File: config.mk
export PLATFORM = ihp-sg13g2
export DESIGN_NAME = decode_stage
export DESIGN_NICKNAME = d
export VERILOG_FILES = /design/src/rtl/decode_pkg.sv /design/src/rtl/pending_scoreboard.sv /design/src/rtl/decode_stage.sv
export SDC_FILE = /design/constraint.sdc
export NUM_CORES = 1
export LEC_CHECK = 0
export BUFFER_PORTS_ARGS = -buffer_cell sg13g2_buf_2
export CAP_MARGIN = 20
export CORE_MARGIN = 20
export CORE_UTILIZATION = 30
export CTS_CLUSTER_DIAMETER = 50
export DETAILED_ROUTE_END_ITERATION = 8
export MAX_ROUTING_LAYER = Metal4
export PLACE_DENSITY = 0.59
export SLEW_MARGIN = 15
export SYNTH_ARGS = -nofsm -noshare
export SYNTH_HDL_FRONTEND = slang
export SYNTH_SLANG_ARGS = --single-unit
File: constraint.sdc
create_clock -name clk -period 2.07 [get_ports clk]
set_input_delay 0.207 -clock clk [delete_from_list [all_inputs] [get_ports clk]]
set_output_delay 0.207 -clock clk [all_outputs]
set_load 0.01 [all_outputs]
File: src/rtl/decode_pkg.sv
// Shared decode definitions: opcodes, control bundle and control table.
// Imported by the decode stage and its scoreboard.
package decode_pkg;

    localparam logic [3:0] OP_LW   = 4'h0;
    localparam logic [3:0] OP_SW   = 4'h1;
    localparam logic [3:0] OP_ADD  = 4'h2;
    localparam logic [3:0] OP_ADDI = 4'h3;
    localparam logic [3:0] OP_INV  = 4'h4;
    localparam logic [3:0] OP_AND  = 4'h5;
    localparam logic [3:0] OP_ANDI = 4'h6;
    localparam logic [3:0] OP_OR   = 4'h7;
    localparam logic [3:0] OP_ORI  = 4'h8;
    localparam logic [3:0] OP_SRA  = 4'h9;
    localparam logic [3:0] OP_SLL  = 4'hA;
    localparam logic [3:0] OP_BEQ  = 4'hB;
    localparam logic [3:0] OP_BNE  = 4'hC;
    localparam logic [3:0] OP_CLR  = 4'hD;

    typedef struct packed {
        logic [2:0] alu_op;
        logic       reg_dst;
        logic       reg_write;
        logic       alu_src1;
        logic       alu_src2;
        logic       mem_write;
        logic       mem_to_reg;
        logic       use_rs;
        logic       use_rt;
        logic       illegal;
    } ctrl_t;

    // Columns: alu_op dst wr s1 s2 mw m2r urs urt ill
    function automatic ctrl_t decode_ctrl(input logic [3:0] op);
        ctrl_t c;
        case (op)
            OP_LW:   c = 12'b000_0_1_0_1_0_1_1_0_0;
            OP_SW:   c = 12'b000_0_0_0_1_1_0_1_1_0;
            OP_ADD:  c = 12'b000_1_1_0_0_0_0_1_1_0;
            OP_ADDI: c = 12'b000_0_1_0_1_0_0_1_0_0;
            OP_INV:  c = 12'b001_1_1_0_0_0_0_1_0_0;
            OP_AND:  c = 12'b010_1_1_0_0_0_0_1_1_0;
            OP_ANDI: c = 12'b010_0_1_0_1_0_0_1_0_0;
            OP_OR:   c = 12'b011_1_1_0_0_0_0_1_1_0;
            OP_ORI:  c = 12'b011_0_1_0_1_0_0_1_0_0;
            OP_SRA:  c = 12'b100_0_1_0_1_0_0_1_0_0;
            OP_SLL:  c = 12'b101_0_1_0_1_0_0_1_0_0;
            OP_BEQ:  c = 12'b110_0_0_0_0_0_0_1_1_0;
            OP_BNE:  c = 12'b111_0_0_0_0_0_0_1_1_0;
            OP_CLR:  c = 12'b010_1_1_1_0_0_0_0_0_0;
            default: c = 12'b000_0_0_0_0_0_0_0_0_1;
        endcase
        return c;
    endfunction

endpackage

File: src/rtl/pending_scoreboard.sv
// Per-register count of dispatched but not yet retired writes.
// Query ports report counts after this cycle's retirement.
module pending_scoreboard
    import decode_pkg::*;
#(
    parameter int RADDR_W      = 2,
    parameter int MAX_INFLIGHT = 3,
    localparam int CW          = $clog2(MAX_INFLIGHT + 1)
) (
    input  logic               clk,
    input  logic               rst,
    input  logic               inc_i,
    input  logic [RADDR_W-1:0] inc_addr_i,
    input  logic               dec_i,
    input  logic [RADDR_W-1:0] dec_addr_i,
    input  logic [RADDR_W-1:0] rs_addr_i,
    input  logic [RADDR_W-1:0] rt_addr_i,
    input  logic [RADDR_W-1:0] dst_addr_i,
    output logic [CW-1:0]      rs_cnt_o,
    output logic [CW-1:0]      rt_cnt_o,
    output logic [CW-1:0]      dst_cnt_o
);

    localparam int NREG = 1 << RADDR_W;
    localparam logic [CW-1:0] MAXC = CW'(MAX_INFLIGHT);
    localparam logic [CW-1:0] ONE  = CW'(1);

    logic [CW-1:0] cnt_q [NREG];
    logic [CW-1:0] cnt_d [NREG];
    logic [CW-1:0] avail [NREG];

    // Next counts: retire without wrap, dispatch saturates, both cancel.
    always_comb begin
        for (int i = 0; i < NREG; i++) begin
            avail[i] = cnt_q[i];
            cnt_d[i] = cnt_q[i];
            if (dec_i && dec_addr_i == RADDR_W'(i) && cnt_q[i] != '0)
                avail[i] = cnt_q[i] - ONE;
            if (inc_i && inc_addr_i == RADDR_W'(i)) begin
                if (!(dec_i && dec_addr_i == RADDR_W'(i))
                    && cnt_q[i] != MAXC)
                    cnt_d[i] = cnt_q[i] + ONE;
            end else begin
                cnt_d[i] = avail[i];
            end
        end
    end

    assign rs_cnt_o  = avail[rs_addr_i];
    assign rt_cnt_o  = avail[rt_addr_i];
    assign dst_cnt_o = avail[dst_addr_i];

    // Counter state, cleared on reset.
    always_ff @(posedge clk) begin
        if (rst) begin
            for (int i = 0; i < NREG; i++) cnt_q[i] <= '0;
        end else begin
            for (int i = 0; i < NREG; i++) cnt_q[i] <= cnt_d[i];
        end
    end

endmodule

File: src/rtl/decode_stage.sv
// Decode stage: control decode, hazard check against pending writes,
// and a single valid/ready output register.
module decode_stage
    import decode_pkg::*;
#(
    parameter int RADDR_W      = 2,
    parameter int IMM_W        = 8,
    parameter int MAX_INFLIGHT = 3,
    localparam int INSTR_W     = 4 + 2 * RADDR_W + IMM_W
) (
    input  logic               clk,
    input  logic               rst,
    input  logic               in_valid,
    output logic               in_ready,
    input  logic [INSTR_W-1:0] in_instr,
    input  logic               flush,
    input  logic               wb_valid,
    input  logic [RADDR_W-1:0] wb_addr,
    output logic               out_valid,
    input  logic               out_ready,
    output logic [3:0]         out_opcode,
    output logic [RADDR_W-1:0] out_rs,
    output logic [RADDR_W-1:0] out_rt,
    output logic [RADDR_W-1:0] out_dst,
    output logic [IMM_W-1:0]   out_imm,
    output logic [2:0]         out_alu_op,
    output logic               out_reg_write,
    output logic               out_alu_src1,
    output logic               out_alu_src2,
    output logic               out_mem_write,
    output logic               out_mem_to_reg,
    output logic               out_illegal,
    output logic               stall
);

    localparam int CW = $clog2(MAX_INFLIGHT + 1);
    localparam logic [CW:0] MAXC = (CW + 1)'(MAX_INFLIGHT);

    logic [3:0]         op;
    logic [RADDR_W-1:0] rs, rt, rd, dst;
    logic [IMM_W-1:0]   imm;
    ctrl_t              ctrl;

    logic               valid_q, valid_d;
    logic [3:0]         opcode_q;
    logic [RADDR_W-1:0] rs_q, rt_q, dst_q;
    logic [IMM_W-1:0]   imm_q;
    logic [2:0]         alu_op_q;
    logic               reg_write_q, src1_q, src2_q;
    logic               mem_write_q, mem_to_reg_q, illegal_q;

    logic [CW-1:0]      rs_cnt, rt_cnt, dst_cnt;
    logic [CW:0]        dst_eff;
    logic               held_w, dispatch, capture, hazard;
    logic               haz_rs, haz_rt, haz_dst;

    assign op   = in_instr[INSTR_W-1 -: 4];
    assign rs   = in_instr[IMM_W+2*RADDR_W-1 -: RADDR_W];
    assign rt   = in_instr[IMM_W+RADDR_W-1 -: RADDR_W];
    assign imm  = in_instr[IMM_W-1:0];
    assign rd   = imm[IMM_W-1 -: RADDR_W];
    assign ctrl = decode_ctrl(op);
    assign dst  = ctrl.reg_dst ? rd : rt;

    assign held_w   = valid_q && reg_write_q;
    assign dispatch = valid_q && out_ready && !flush && !rst;

    // A destination may carry up to MAX_INFLIGHT outstanding writes; a
    // held write leaving this cycle is counted now so the cap holds.
    assign dst_eff = {1'b0, dst_cnt}
                   + {{CW{1'b0}}, held_w && dispatch && dst_q == dst};

    assign haz_rs = ctrl.use_rs
        && (rs_cnt != '0 || (held_w && !dispatch && dst_q == rs));
    assign haz_rt = ctrl.use_rt
        && (rt_cnt != '0 || (held_w && !dispatch && dst_q == rt));
    assign haz_dst = ctrl.reg_write
        && ((held_w && !dispatch && dst_q == dst) || dst_eff >= MAXC);

    assign hazard   = !rst && (haz_rs || haz_rt || haz_dst);
    assign in_ready = !rst && (!valid_q || out_ready) && !hazard && !flush;
    assign stall    = in_valid && hazard;
    assign capture  = in_valid && in_ready;
    assign valid_d  = capture ? 1'b1
                    : (dispatch || flush) ? 1'b0 : valid_q;

    pending_scoreboard #(
        .RADDR_W      (RADDR_W),
        .MAX_INFLIGHT (MAX_INFLIGHT)
    ) u_sb (
        .clk        (clk),
        .rst        (rst),
        .inc_i      (dispatch && reg_write_q),
        .inc_addr_i (dst_q),
        .dec_i      (wb_valid),
        .dec_addr_i (wb_addr),
        .rs_addr_i  (rs),
        .rt_addr_i  (rt),
        .dst_addr_i (dst),
        .rs_cnt_o   (rs_cnt),
        .rt_cnt_o   (rt_cnt),
        .dst_cnt_o  (dst_cnt)
    );

    // Output register: load on capture, hold until dispatch or flush.
    always_ff @(posedge clk) begin
        if (rst) begin
            valid_q      <= 1'b0;
            opcode_q     <= '0;
            rs_q         <= '0;
            rt_q         <= '0;
            dst_q        <= '0;
            imm_q        <= '0;
            alu_op_q     <= '0;
            reg_write_q  <= 1'b0;
            src1_q       <= 1'b0;
            src2_q       <= 1'b0;
            mem_write_q  <= 1'b0;
            mem_to_reg_q <= 1'b0;
            illegal_q    <= 1'b0;
        end else begin
            valid_q <= valid_d;
            if (capture) begin
                opcode_q     <= op;
                rs_q         <= rs;
                rt_q         <= rt;
                dst_q        <= dst;
                imm_q        <= imm;
                alu_op_q     <= ctrl.alu_op;
                reg_write_q  <= ctrl.reg_write;
                src1_q       <= ctrl.alu_src1;
                src2_q       <= ctrl.alu_src2;
                mem_write_q  <= ctrl.mem_write;
                mem_to_reg_q <= ctrl.mem_to_reg;
                illegal_q    <= ctrl.illegal;
            end
        end
    end

    assign out_valid      = valid_q;
    assign out_opcode     = opcode_q;
    assign out_rs         = rs_q;
    assign out_rt         = rt_q;
    assign out_dst        = dst_q;
    assign out_imm        = imm_q;
    assign out_alu_op     = alu_op_q;
    assign out_reg_write  = reg_write_q;
    assign out_alu_src1   = src1_q;
    assign out_alu_src2   = src2_q;
    assign out_mem_write  = mem_write_q;
    assign out_mem_to_reg = mem_to_reg_q;
    assign out_illegal    = illegal_q;

endmodule

==> summary.md, run 1 <==
| Metric | Value |
|---|---|
| Max Cap Viol | `0` |
| Inserted Clock Buffers | `9` |
| Max-fanout violation count | `0` |
| Leakage | `582 nW` |
| Fin. Hold Viols | `0` |
| Clk Latency, worst-skew pair | `230 ps` |
| Final nets | `421` |
| Max-slew headroom | `82.8%` |
| Area growth from synthesis to layout | `17.8%` |
| Status | `complete, no violations` |
| TNS Setup | `0 ps` |
| Hold-fix buffers, CTS | `0` |
| H-tree depth | `3` |
| Worst vdd ir | `4730 uV` |
| Netlist cell types | `33` |
| Hold crit path type | `in -> reg` |
| GPL Wtd Cong | `0.605` |
| Vias per cell | `5.47` |
| Vias in the first global route | `2,397` |
| Hold_ws | `170 ps` |
| Post-route ant nets | `0` |
| Critical path's top delay family | `compound AO/OA/AOI/OAI gates` |
| Total number of vias | `2,181` |
| Setup violators final | `0` |
| Mean routed wirelength per cell | `23.8 um` |
| Share of cells above drive strength 1 | `16.8%` |
| CORE AREA | `14,400 um^2` |
| CP Capture Type | `flop` |
| TAP cells | `0` |
| Total track usage | `6.99%` |
| Seq/Total Area, Yosys | `38.8%` |
| First DRT Iteration DRCs | `97` |
| TritonRoute pass-1 iters | `4` |
| Final Total Pwr | `1.50 mW` |
| Chip Width | `163 um` |
| CTS tree | `built` |
| Die area | `26,600 um^2` |
| Slowest CP cell | `a21o_1` |
| First-pass GRT wire length | `14,900 um` |
| Std cell rows | `31` |
| # fillers | `959` |
| Total gr overflow | `0` |
| CP max FO | `8` |
| Placed Area | `5200 um^2` |
| R2r setup slk | `300 ps` |
| Clock skew | `7.99 ps` |
| CP required | `2180 ps` |
| Post-Syn Area | `4540 um^2` |
| Area of the multi-input gates | `2440 um^2` |
| Die Y | `163 um` |
| Syn_area_per_cell | `15.5 um^2` |
| Post-CTS sizing | `0` |
| Largest net degree at the start of global routing | `9` |
| Highest Clock Rate | `0.553 GHz` |
| PwrDens | `280 nW/um^2` |
| CTS max path bufs | `2` |
| Post-CTS Setup Repair Bufs | `0` |
| Tightest Pin Transition | `431 ps` |
| CP bufs+invs | `3` |
| Crit share post-route | `87.3%` |
| Ports | `54` |
| Critical path startpoint category | `input port` |
| Fin. max-slew vios | `0` |
| DRC Markers | `0` |
| # clock sinks | `36` |
| Tmin final | `1810 ps` |
| #FFs+latches synth | `36` |
| Root buffer cell | `buf_4` |
| Diode count | `0` |
| Clk slew on worst S/H paths | `50 ps` |
| Final wirelength | `9480 um` |
| Initial antenna violation count | `0` |
| Yosys warnings | `1` |
| Input/output buffers | `53` |
| Initial Utilization | `31.6%` |
| Fin area | `5350 um^2` |
| Max incr delay on CP | `260 ps` |
| RSZ-0062 raised after global routing | `false` |
| Sequential cell area | `1760 um^2` |
| Crit-path cells | `buf_2 > and2_2 > a22oi_1 > nand3b_1 > buf_1 > nand3_1 > a221oi_1 > nand3b_1 > a21o_1 > buf_2 > mux2_1` |
| Post-DP HPWL | `7850 um` |
| Crit Path Class | `in -> reg` |
| Cells after synthesis | `294` |
| WP data arrival | `1910 ps` |
-- worst paths after layout --
| check | startpoint | cells after the start | end |
|---|---|---|---|
| min reg2reg | u_sb.cnt_q[1][1] | 2 | u_sb.cnt_q[1][0] |
| min | in_instr[5] | 2 | out_imm[5] |
| max reg2reg | out_reg_write | 9 | out_alu_src1 |
| max | in_instr[14] | 11 | out_alu_src1 |
-- per-stage QoR --
stage / util [%] / cells / worst slack (ps)
floorplan: - / 329 / 480
global placement: 36.1 / 386 / 141
CTS: 37.2 / 399 / 270
finish: 37.2 / 399 / 263
detailed placement: 36.1 / 386 / 27.6
global route: 37.2 / 399 / 147
-- layer usage --
metal	wire length, um	global-route usage, %
Metal2	5180	12.3
Metal3	4180	8.28
Metal4	112	0
Metal5	0	-
-- area by class of cell --
cell class              count  share of cell area, %
tie cells                  36                   4.88
repair buffers             75                   12.2
clock buffers               9                   2.44
inverters                  16                   1.63
multi-input cells         223                   45.5
flip-flops and latches     36                   32.9
clock inverters             4                  0.407
-- logic make-up (layout without fill, tap and decap cells) --
kind of cell | after synthesis | count (layout) | share of synthesized area [%]
other cells | 1 | 36 | 0.160
xor+xnor | 7 | 7 | 2.24
compound gates | 65 | 65 | 14.7
flops | 36 | 36 | 38.8
buf+inv | 34 | 104 | 7.39
mux | 32 | 32 | 13.2
simple gates | 119 | 119 | 23.5
-- synth_stat cells (all sizes together) --
cell / count / area, um^2
nand3b: 6 / 76.2
mux4: 1 / 38.1
nor3: 8 / 72.6
tiehi: 1 / 7.26
nor2: 17 / 123
or3: 1 / 12.7
xnor2: 2 / 29.0
dfrbpq: 36 / 1760
inv: 16 / 87.1
buf: 18 / 249
mux2: 31 / 562
nand2b: 8 / 72.6
or2: 2 / 18.1
a221oi: 5 / 72.6
nor4: 2 / 21.8
nand4: 2 / 21.8
and2: 13 / 120
xor2: 5 / 72.6
nand3: 9 / 81.6
a21oi: 27 / 245
a22oi: 5 / 54.2
nand2: 14 / 102
nor2b: 35 / 318
o21ai: 17 / 154
a21o: 11 / 142
and3: 1 / 12.7
and4: 1 / 14.5
-- report_power, final --
part,internal (mW),switching [mW]
Combinational,0.0910,0.0978
Sequential,0.969,0.00969
Clock,0.165,0.167
Total,1.22,0.274
-- cells in the final DEF, fill, tap and decap left out --
cell / instances
nand3_1: 9
nor3_1: 8
and2_2: 1
dfrbpq_1: 36
and4_1: 1
a21o_2: 1
nand4_1: 2
or3_1: 1
buf_2: 55
mux2_1: 31
nor2b_1: 35
xor2_1: 5
o21ai_1: 17
a22oi_1: 5
buf_1: 19
and2_1: 12
tiehi: 36
nand2_1: 14
or2_1: 2
nor2_1: 17
nand3b_1: 6
a221oi_1: 5
nand2b_1: 8
inv_1: 20
a21o_1: 10
buf_4: 10
mux4_1: 1
a21oi_1: 27
and3_1: 1
xnor2_1: 2
nor4_1: 2
No activity file was read; power rests on OpenSTA's default activity.
==> run 2, diff against run 1 <==
ABC_AREA = 1   (was default)
GPL_TIMING_DRIVEN = 0   (was default)
==> run 2 against run 1 <==
  * Register-to-register slack got worse by 90 ps
  * Critical endpoint is now in_ready
  * Clock-buffer cell count did not move
  * Routed wire length rose by 7.9%
  * Sequential cell count did not move
  * First-iteration DRC count rose by 12%
  * Final cell count rose by 16%
  * Non-clock buffer count rose by 18
  * Synthesized area fell by 0.60%
  * Critical path type is now in -> out
  * Highest routed layer unchanged
  * Worst setup slack got worse by 170 ps
  * Hold slack got worse by 3.8 ps
  * Largest power group unchanged
  * Die area fell by 0.45%
  * Clock power rose by 2%
==> summary.md, run 2 <==
| Metric | Value |
|---|---|
| Seq/Total Area, Yosys | `39.1% (was 38.8%)` |
| WP data arrival | `1770 ps (was 1910 ps)` |
| Fin. max-slew vios | `0 (unchanged)` |
| # clock sinks | `36 (unchanged)` |
| Area growth from synthesis to layout | `26.2% (was 17.8%)` |
| Vias in the first global route | `2,572 (was 2,397)` |
| Root buffer cell | `buf_4 (unchanged)` |
| Yosys warnings | `1 (unchanged)` |
| Fin. Hold Viols | `0 (unchanged)` |
| Worst vdd ir | `4380 uV (was 4730 uV)` |
| Die area | `26,500 um^2 (was 26,600 um^2)` |
| Max-fanout violation count | `0 (unchanged)` |
| Std cell rows | `31 (unchanged)` |
| Total gr overflow | `0 (unchanged)` |
| Worst setup margin | `90.9 ps (was 263 ps)` |
| CTS tree | `built (unchanged)` |
| Ports | `54 (unchanged)` |
| DRC Markers | `0 (unchanged)` |
| Hold-fix buffers, CTS | `0 (unchanged)` |
| Pre-CTS setup slack | `-310 ps (was 27.6 ps)` |
| TNS Setup | `0 ps (unchanged)` |
| Clock skew | `4.03 ps (was 7.99 ps)` |
| Placed Area | `5340 um^2 (was 5200 um^2)` |
| PwrDens | `275 nW/um^2 (was 280 nW/um^2)` |
| Post-synth top cells | `nand2_1, nor2_2, inv_1 (was dfrbpq_1, nor2b_1, mux2_1)` |
| Netlist cell types | `31 (was 33)` |
| Post-Syn Area | `4520 um^2 (was 4540 um^2)` |
| Crit Path Class | `in -> out (was in -> reg)` |
| Synth area leader | `dfrbpq_1 (unchanged)` |
| Input/output buffers | `51 (was 53)` |
| Diode count | `0 (unchanged)` |
| Clk Latency, worst-skew pair | `230 ps (about the same)` |
| Largest net degree at the start of global routing | `9 (unchanged)` |
| Initial Utilization | `31.5% (was 31.6%)` |
| CP max FO | `8 (unchanged)` |
| Yosys top cell area share | `39.1% (was 38.8%)` |
| Fin area | `5700 um^2 (was 5350 um^2)` |
| Syn_area_per_cell | `13.4 um^2 (was 15.5 um^2)` |
| Inserted Clock Buffers | `9 (unchanged)` |
| Initial antenna violation count | `0 (unchanged)` |
| Max-slew headroom | `88.4% (was 82.8%)` |
| Total number of vias | `2,461 (was 2,181)` |
| Share of cells above drive strength 1 | `30.3% (was 16.8%)` |
| Setup violators final | `0 (unchanged)` |
| H-tree depth | `3 (unchanged)` |
| Most common cell in the netlist | `nand2_1 (was dfrbpq_1)` |
| Tmin final | `1980 ps (was 1810 ps)` |
| First DRT Iteration DRCs | `109 (was 97)` |
| TritonRoute pass-1 iters | `4 (unchanged)` |
| GPL Wtd Cong | `0.658 (was 0.605)` |
| Leakage | `557 nW (was 582 nW)` |
| #FFs+latches synth | `36 (unchanged)` |
| Cells after synthesis | `337 (was 294)` |
| Highest Clock Rate | `0.505 GHz (was 0.553 GHz)` |
| Critical path startpoint category | `input port (unchanged)` |
| Final nets | `484 (was 421)` |
| Hold crit path type | `in -> reg (unchanged)` |
| Post-route ant nets | `0 (unchanged)` |
| Mean routed wirelength per cell | `22.1 um (was 23.8 um)` |
| Total track usage | `7.39% (was 6.99%)` |
| CORE AREA | `14,300 um^2 (was 14,400 um^2)` |
| Tightest Pin Transition | `291 ps (was 431 ps)` |
| Final Total Pwr | `1.57 mW (was 1.50 mW)` |
| # fillers | `969 (was 959)` |
| CP required | `1860 ps (was 2180 ps)` |
| Chip Width | `163 um (about the same)` |
| TAP cells | `0 (unchanged)` |
| Vias per cell | `5.33 (was 5.47)` |
| Dpl cells | `438 (was 386)` |
| Hold_ws | `167 ps (was 170 ps)` |
| Top post-synthesis cells by area | `dfrbpq_1, nand2_1, nor2_2 (was dfrbpq_1, mux2_1, nor2b_1)` |
| First-pass GRT wire length | `15,600 um (was 14,900 um)` |
| Non-Filler Instances | `462 (was 399)` |
| Final wirelength | `10,200 um (was 9480 um)` |
| Die Y | `163 um (about the same)` |
| Commonest non-fill, non-tap cell in the layout | `nand2_1 (was buf_2)` |
| Clk slew on worst S/H paths | `40 ps (was 50 ps)` |
| Max Cap Viol | `0 (unchanged)` |
| Commonest register cell after synthesis | `dfrbpq_1 (unchanged)` |
| Commonest non-fill, non-tap cells in the layout | `nand2_1, buf_2, inv_1, nor2_2 (was buf_2, dfrbpq_1, tiehi)` |
| CP Capture Type | `output port (was flop)` |
| Post-layout util | `39.7% (was 37.2%)` |
| Post-DP HPWL | `8260 um (was 7850 um)` |
| CTS max path bufs | `2 (unchanged)` |
| Status | `complete, no violations (unchanged)` |
| Crit share post-route | `95.6% (was 87.3%)` |
-- run 2: critical path, cell delays in order --
cell	delay, ps
buf_8	50
buf_8	70
nand2_2	60
nand2_2	50
nand2_2	60
nand2_2	60
nand2_2	90
nand2_2	50
nand2_2	100
xnor2_1	120
nand3_1	100
nand2_1	60
nand2_2	50
nand2_2	30
nand2_2	50
nand2_2	40
nand2_2	60
buf_8	80
buf_8	80
buf_8	80
buf_8	80
and2_1	70
buf_2	90
-- run 2: per-layer routing --
metal | global-route usage (%) | vias up | wire [um]
Metal1 | - | 1343 | -
Metal2 | 12.1 | 1083 | 5220
Metal3 | 9.43 | 35 | 4850
Metal4 | 0 | 0 | 165
Metal5 | - | - | 0
-- run 2: final timing paths --
check                   startpoint                to  slack, ps  cells past startpoint
setup / recovery      in_instr[14]          in_ready         90                     23
hold / removal                 rst  u_sb.cnt_q[3][1]        170                      2
setup reg to reg  u_sb.cnt_q[3][0]    out_mem_to_reg        210                     21
hold reg to reg       out_alu_src2      out_alu_src2        300                      2
-- run 2: area by class of cell --
cell class	count	area, um^2	share of cell area, %
Multi-Input combinational cell	244	2320	40.6
Sequential cell	36	1760	31.0
Timing Repair Buffer	77	708	12.4
Tie cell	36	261	4.59
Buffer	16	258	4.52
Inverter	40	240	4.20
Clock buffer	9	131	2.29
Clock inverter	4	21.8	0.382
-- run 2: report_power, final --
group	internal (mW)	switching [mW]	total [mW]
sequential	0.972	0.0112	0.983
combinational	0.105	0.139	0.244
clock	0.165	0.175	0.340
-- run 2: repair_timing --
item / 4_1_cts / 5_1_grt
setup buffers: 3 / 8
endpoints found under the setup margin: 11 / 18
pin swaps: 0 / 7
gates resized for setup: 7 / 19
-- run 2: cells by family (layout without fill, tap and decap cells) --
| group | after synthesis | after routing | synth area share, % |
|---|---|---|---|
| other | 1 | 36 | 0.161 |
| xor gates and xnor gates | 5 | 5 | 1.61 |
| AOI/OAI and AO/OA | 45 | 45 | 9.44 |
| DFF | 36 | 36 | 39.1 |
| and+or+nand+nor | 194 | 194 | 38.9 |
| buffers and inverters | 56 | 146 | 10.9 |
==> run 3, diff against run 2 <==
==> constraint.sdc (replaced) <==
create_clock -name clk -period 2.07 [get_ports clk]
set_input_delay 0.207 -clock clk [delete_from_list [all_inputs] [get_ports clk]]
set_output_delay 0.207 -clock clk [all_outputs]
set_load 0.02 [all_outputs]
==> run 3 against run 2 <==
  * Power rose by 1.3%
  * Combinational power rose by 8%
  * Sequential share of layout area fell by 0.42 points
  * Non-clock buffer count rose by 1
  * Clock-buffer cell count did not move
  * Fmax barely moved
  * Sequential power barely moved
  * Global-route usage did not move
  * Core utilization rose by 0.54 points
  * Largest power group unchanged
  * Highest routed layer unchanged
==> summary.md, run 3 (same netlist as run 2, synthesis figures left out) <==
| Metric | Value |
|---|---|
| CP Capture Type | `output port (unchanged)` |
| Input/output buffers | `51 (unchanged)` |
| Max-fanout violation count | `0 (unchanged)` |
| CTS max path bufs | `2 (unchanged)` |
| Initial antenna violation count | `0 (unchanged)` |
| Tmin final | `1980 ps (about the same)` |
| Crit Path Class | `in -> out (unchanged)` |
| Final nets | `485 (was 484)` |
| Largest net degree at the start of global routing | `9 (unchanged)` |
| Hold_ws | `169 ps (was 167 ps)` |
| Post-layout util | `40.3% (was 39.7%)` |
| TritonRoute pass-1 iters | `4 (unchanged)` |
| Area of the multi-input gates | `2320 um^2 (unchanged)` |
| Crit share post-route | `95.6% (about the same)` |
| Setup violators final | `0 (unchanged)` |
| CP required | `1860 ps (about the same)` |
| Root buffer cell | `buf_4 (unchanged)` |
| Critical path startpoint category | `input port (unchanged)` |
| Metal3 WL | `4850 um (about the same)` |
| Inserted Clock Buffers | `9 (unchanged)` |
| Initial Utilization | `31.5% (unchanged)` |
| Clock skew | `4.74 ps (was 4.03 ps)` |
| Metal2 WL | `5260 um (was 5220 um)` |
| TNS Setup | `0 ps (unchanged)` |
| H-tree depth | `3 (unchanged)` |
| Final wirelength | `10,200 um (about the same)` |
| Leakage | `554 nW (was 557 nW)` |
| Max-slew headroom | `88.5% (was 88.4%)` |
| TAP cells | `0 (unchanged)` |
| Dpl cells | `438 (unchanged)` |
| WP data arrival | `1770 ps (about the same)` |
| Std cell rows | `31 (unchanged)` |
| Share of cells above drive strength 1 | `30.5% (was 30.3%)` |
| Highest Clock Rate | `0.505 GHz (about the same)` |
| DRC Markers | `0 (unchanged)` |
| Chip Width | `163 um (unchanged)` |
| First-pass GRT wire length | `15,600 um (about the same)` |
| Commonest non-fill, non-tap cell in the layout | `nand2_1 (unchanged)` |
| Non-Filler Instances | `463 (was 462)` |
| CTS tree | `built (unchanged)` |
| Clk Latency, worst-skew pair | `230 ps (about the same)` |
| PwrDens | `275 nW/um^2 (about the same)` |
| Clk slew on worst S/H paths | `40 ps (about the same)` |
| First DRT Iteration DRCs | `105 (was 109)` |
| Post-route ant nets | `0 (unchanged)` |
| # fillers | `966 (was 969)` |
| Vias in the first global route | `2,571 (was 2,572)` |
| Fin. Hold Viols | `0 (unchanged)` |
| Vias per cell | `5.30 (was 5.33)` |
| Total gr overflow | `0 (unchanged)` |
| Diode count | `0 (unchanged)` |
| Area growth from synthesis to layout | `27.9% (was 26.2%)` |
| Total track usage | `7.39% (unchanged)` |
| CORE AREA | `14,300 um^2 (unchanged)` |
| Hold Crit Depth | `2 (unchanged)` |
| Post-DP HPWL | `8260 um (unchanged)` |
| Total number of vias | `2,452 (was 2,461)` |
| Max Cap Viol | `0 (unchanged)` |
| Hold crit path type | `in -> reg (unchanged)` |
| # clock sinks | `36 (unchanged)` |
| Fin. max-slew vios | `0 (unchanged)` |
| Commonest non-fill, non-tap cells in the layout | `nand2_1, buf_2, nor2_2 (was nand2_1, buf_2, inv_1, nor2_2)` |
| Die area | `26,500 um^2 (unchanged)` |
| Worst vdd ir | `4370 uV (was 4380 uV)` |
| Die Y | `163 um (unchanged)` |
| Tightest Pin Transition | `288 ps (was 291 ps)` |
| Hold-fix buffers, CTS | `0 (unchanged)` |
| Final Total Pwr | `1.59 mW (was 1.57 mW)` |
| Metal4 WL post-DR | `137 um (was 165 um)` |
| GPL Wtd Cong | `0.658 (unchanged)` |
| Status | `complete, no violations (unchanged)` |
| CP max FO | `8 (unchanged)` |
| Sequential cell area | `1760 um^2 (unchanged)` |
| Ports | `54 (unchanged)` |
| Mean routed wirelength per cell | `22.1 um (about the same)` |
| R2R depth | `21 (unchanged)` |
run 3: metal layers:
layer	share of wire, %	vias up	track usage (%)
Metal3	47	35	9.42
Metal4	1.3	0	0
Metal2	51	1073	12.1
Metal5	0	-	-
Metal1	-	1344	-
run 3: path summary, 6_finish.rpt:
check                                         to  slack (ps)        startpoint
worst max-delay path                    in_ready          90      in_instr[14]
worst min-delay path            u_sb.cnt_q[3][1]         170               rst
worst max register to register    out_mem_to_reg         210  u_sb.cnt_q[3][0]
worst min register to register      out_alu_src2         300      out_alu_src2
run 3: critical path, cell delays in order:
cell and delay, ps:
buf_8 60, buf_16 70, nand2_2 60, nand2_2 40, nand2_2 60, nand2_2 60, nand2_2 90, nand2_2 50
nand2_2 100, xnor2_1 120, nand3_1 100, nand2_1 60, nand2_2 50, nand2_2 30, nand2_2 50, nand2_2 40
nand2_2 60, buf_8 80, buf_8 80, buf_8 80, buf_16 70, and2_1 80, buf_8 80
run 3: report_power, final:
part | internal (mW) | switching [mW] | total (mW)
registers | 0.972 | 0.0112 | 0.983
clock network | 0.165 | 0.175 | 0.341
logic | 0.112 | 0.150 | 0.263
run 3: layout make-up:
cell class                 count  area share [%]
multi-input combinational    244            40.1
sequential                    36            30.5
timing repair buffer          78            13.6
tie                           36            4.52
buffer                        16            4.46
inverter                      40            4.18
clock buffer                   9            2.26
clock inverter                 4           0.377
run 3: what timing repair did:
item,in CTS,in global routing
pin swaps,0,7
setup buffers,3,9
gates cloned,0,0
resized for setup,9,23
setup endpoints to repair,11,9
run 3: through the flow:
| step | cell area [um^2] | setup WS [ps] |
|---|---|---|
| 2_1_floorplan | 4770 | 388 |
| 3_3_place_gp | 5230 | 139 |
| 3_5_place_dp | 5340 | -325 |
| 4_1_cts | 5560 | 9.33 |
| 5_1_grt | 5780 | -14.4 |
| 6_report | 5780 | 91.4 |
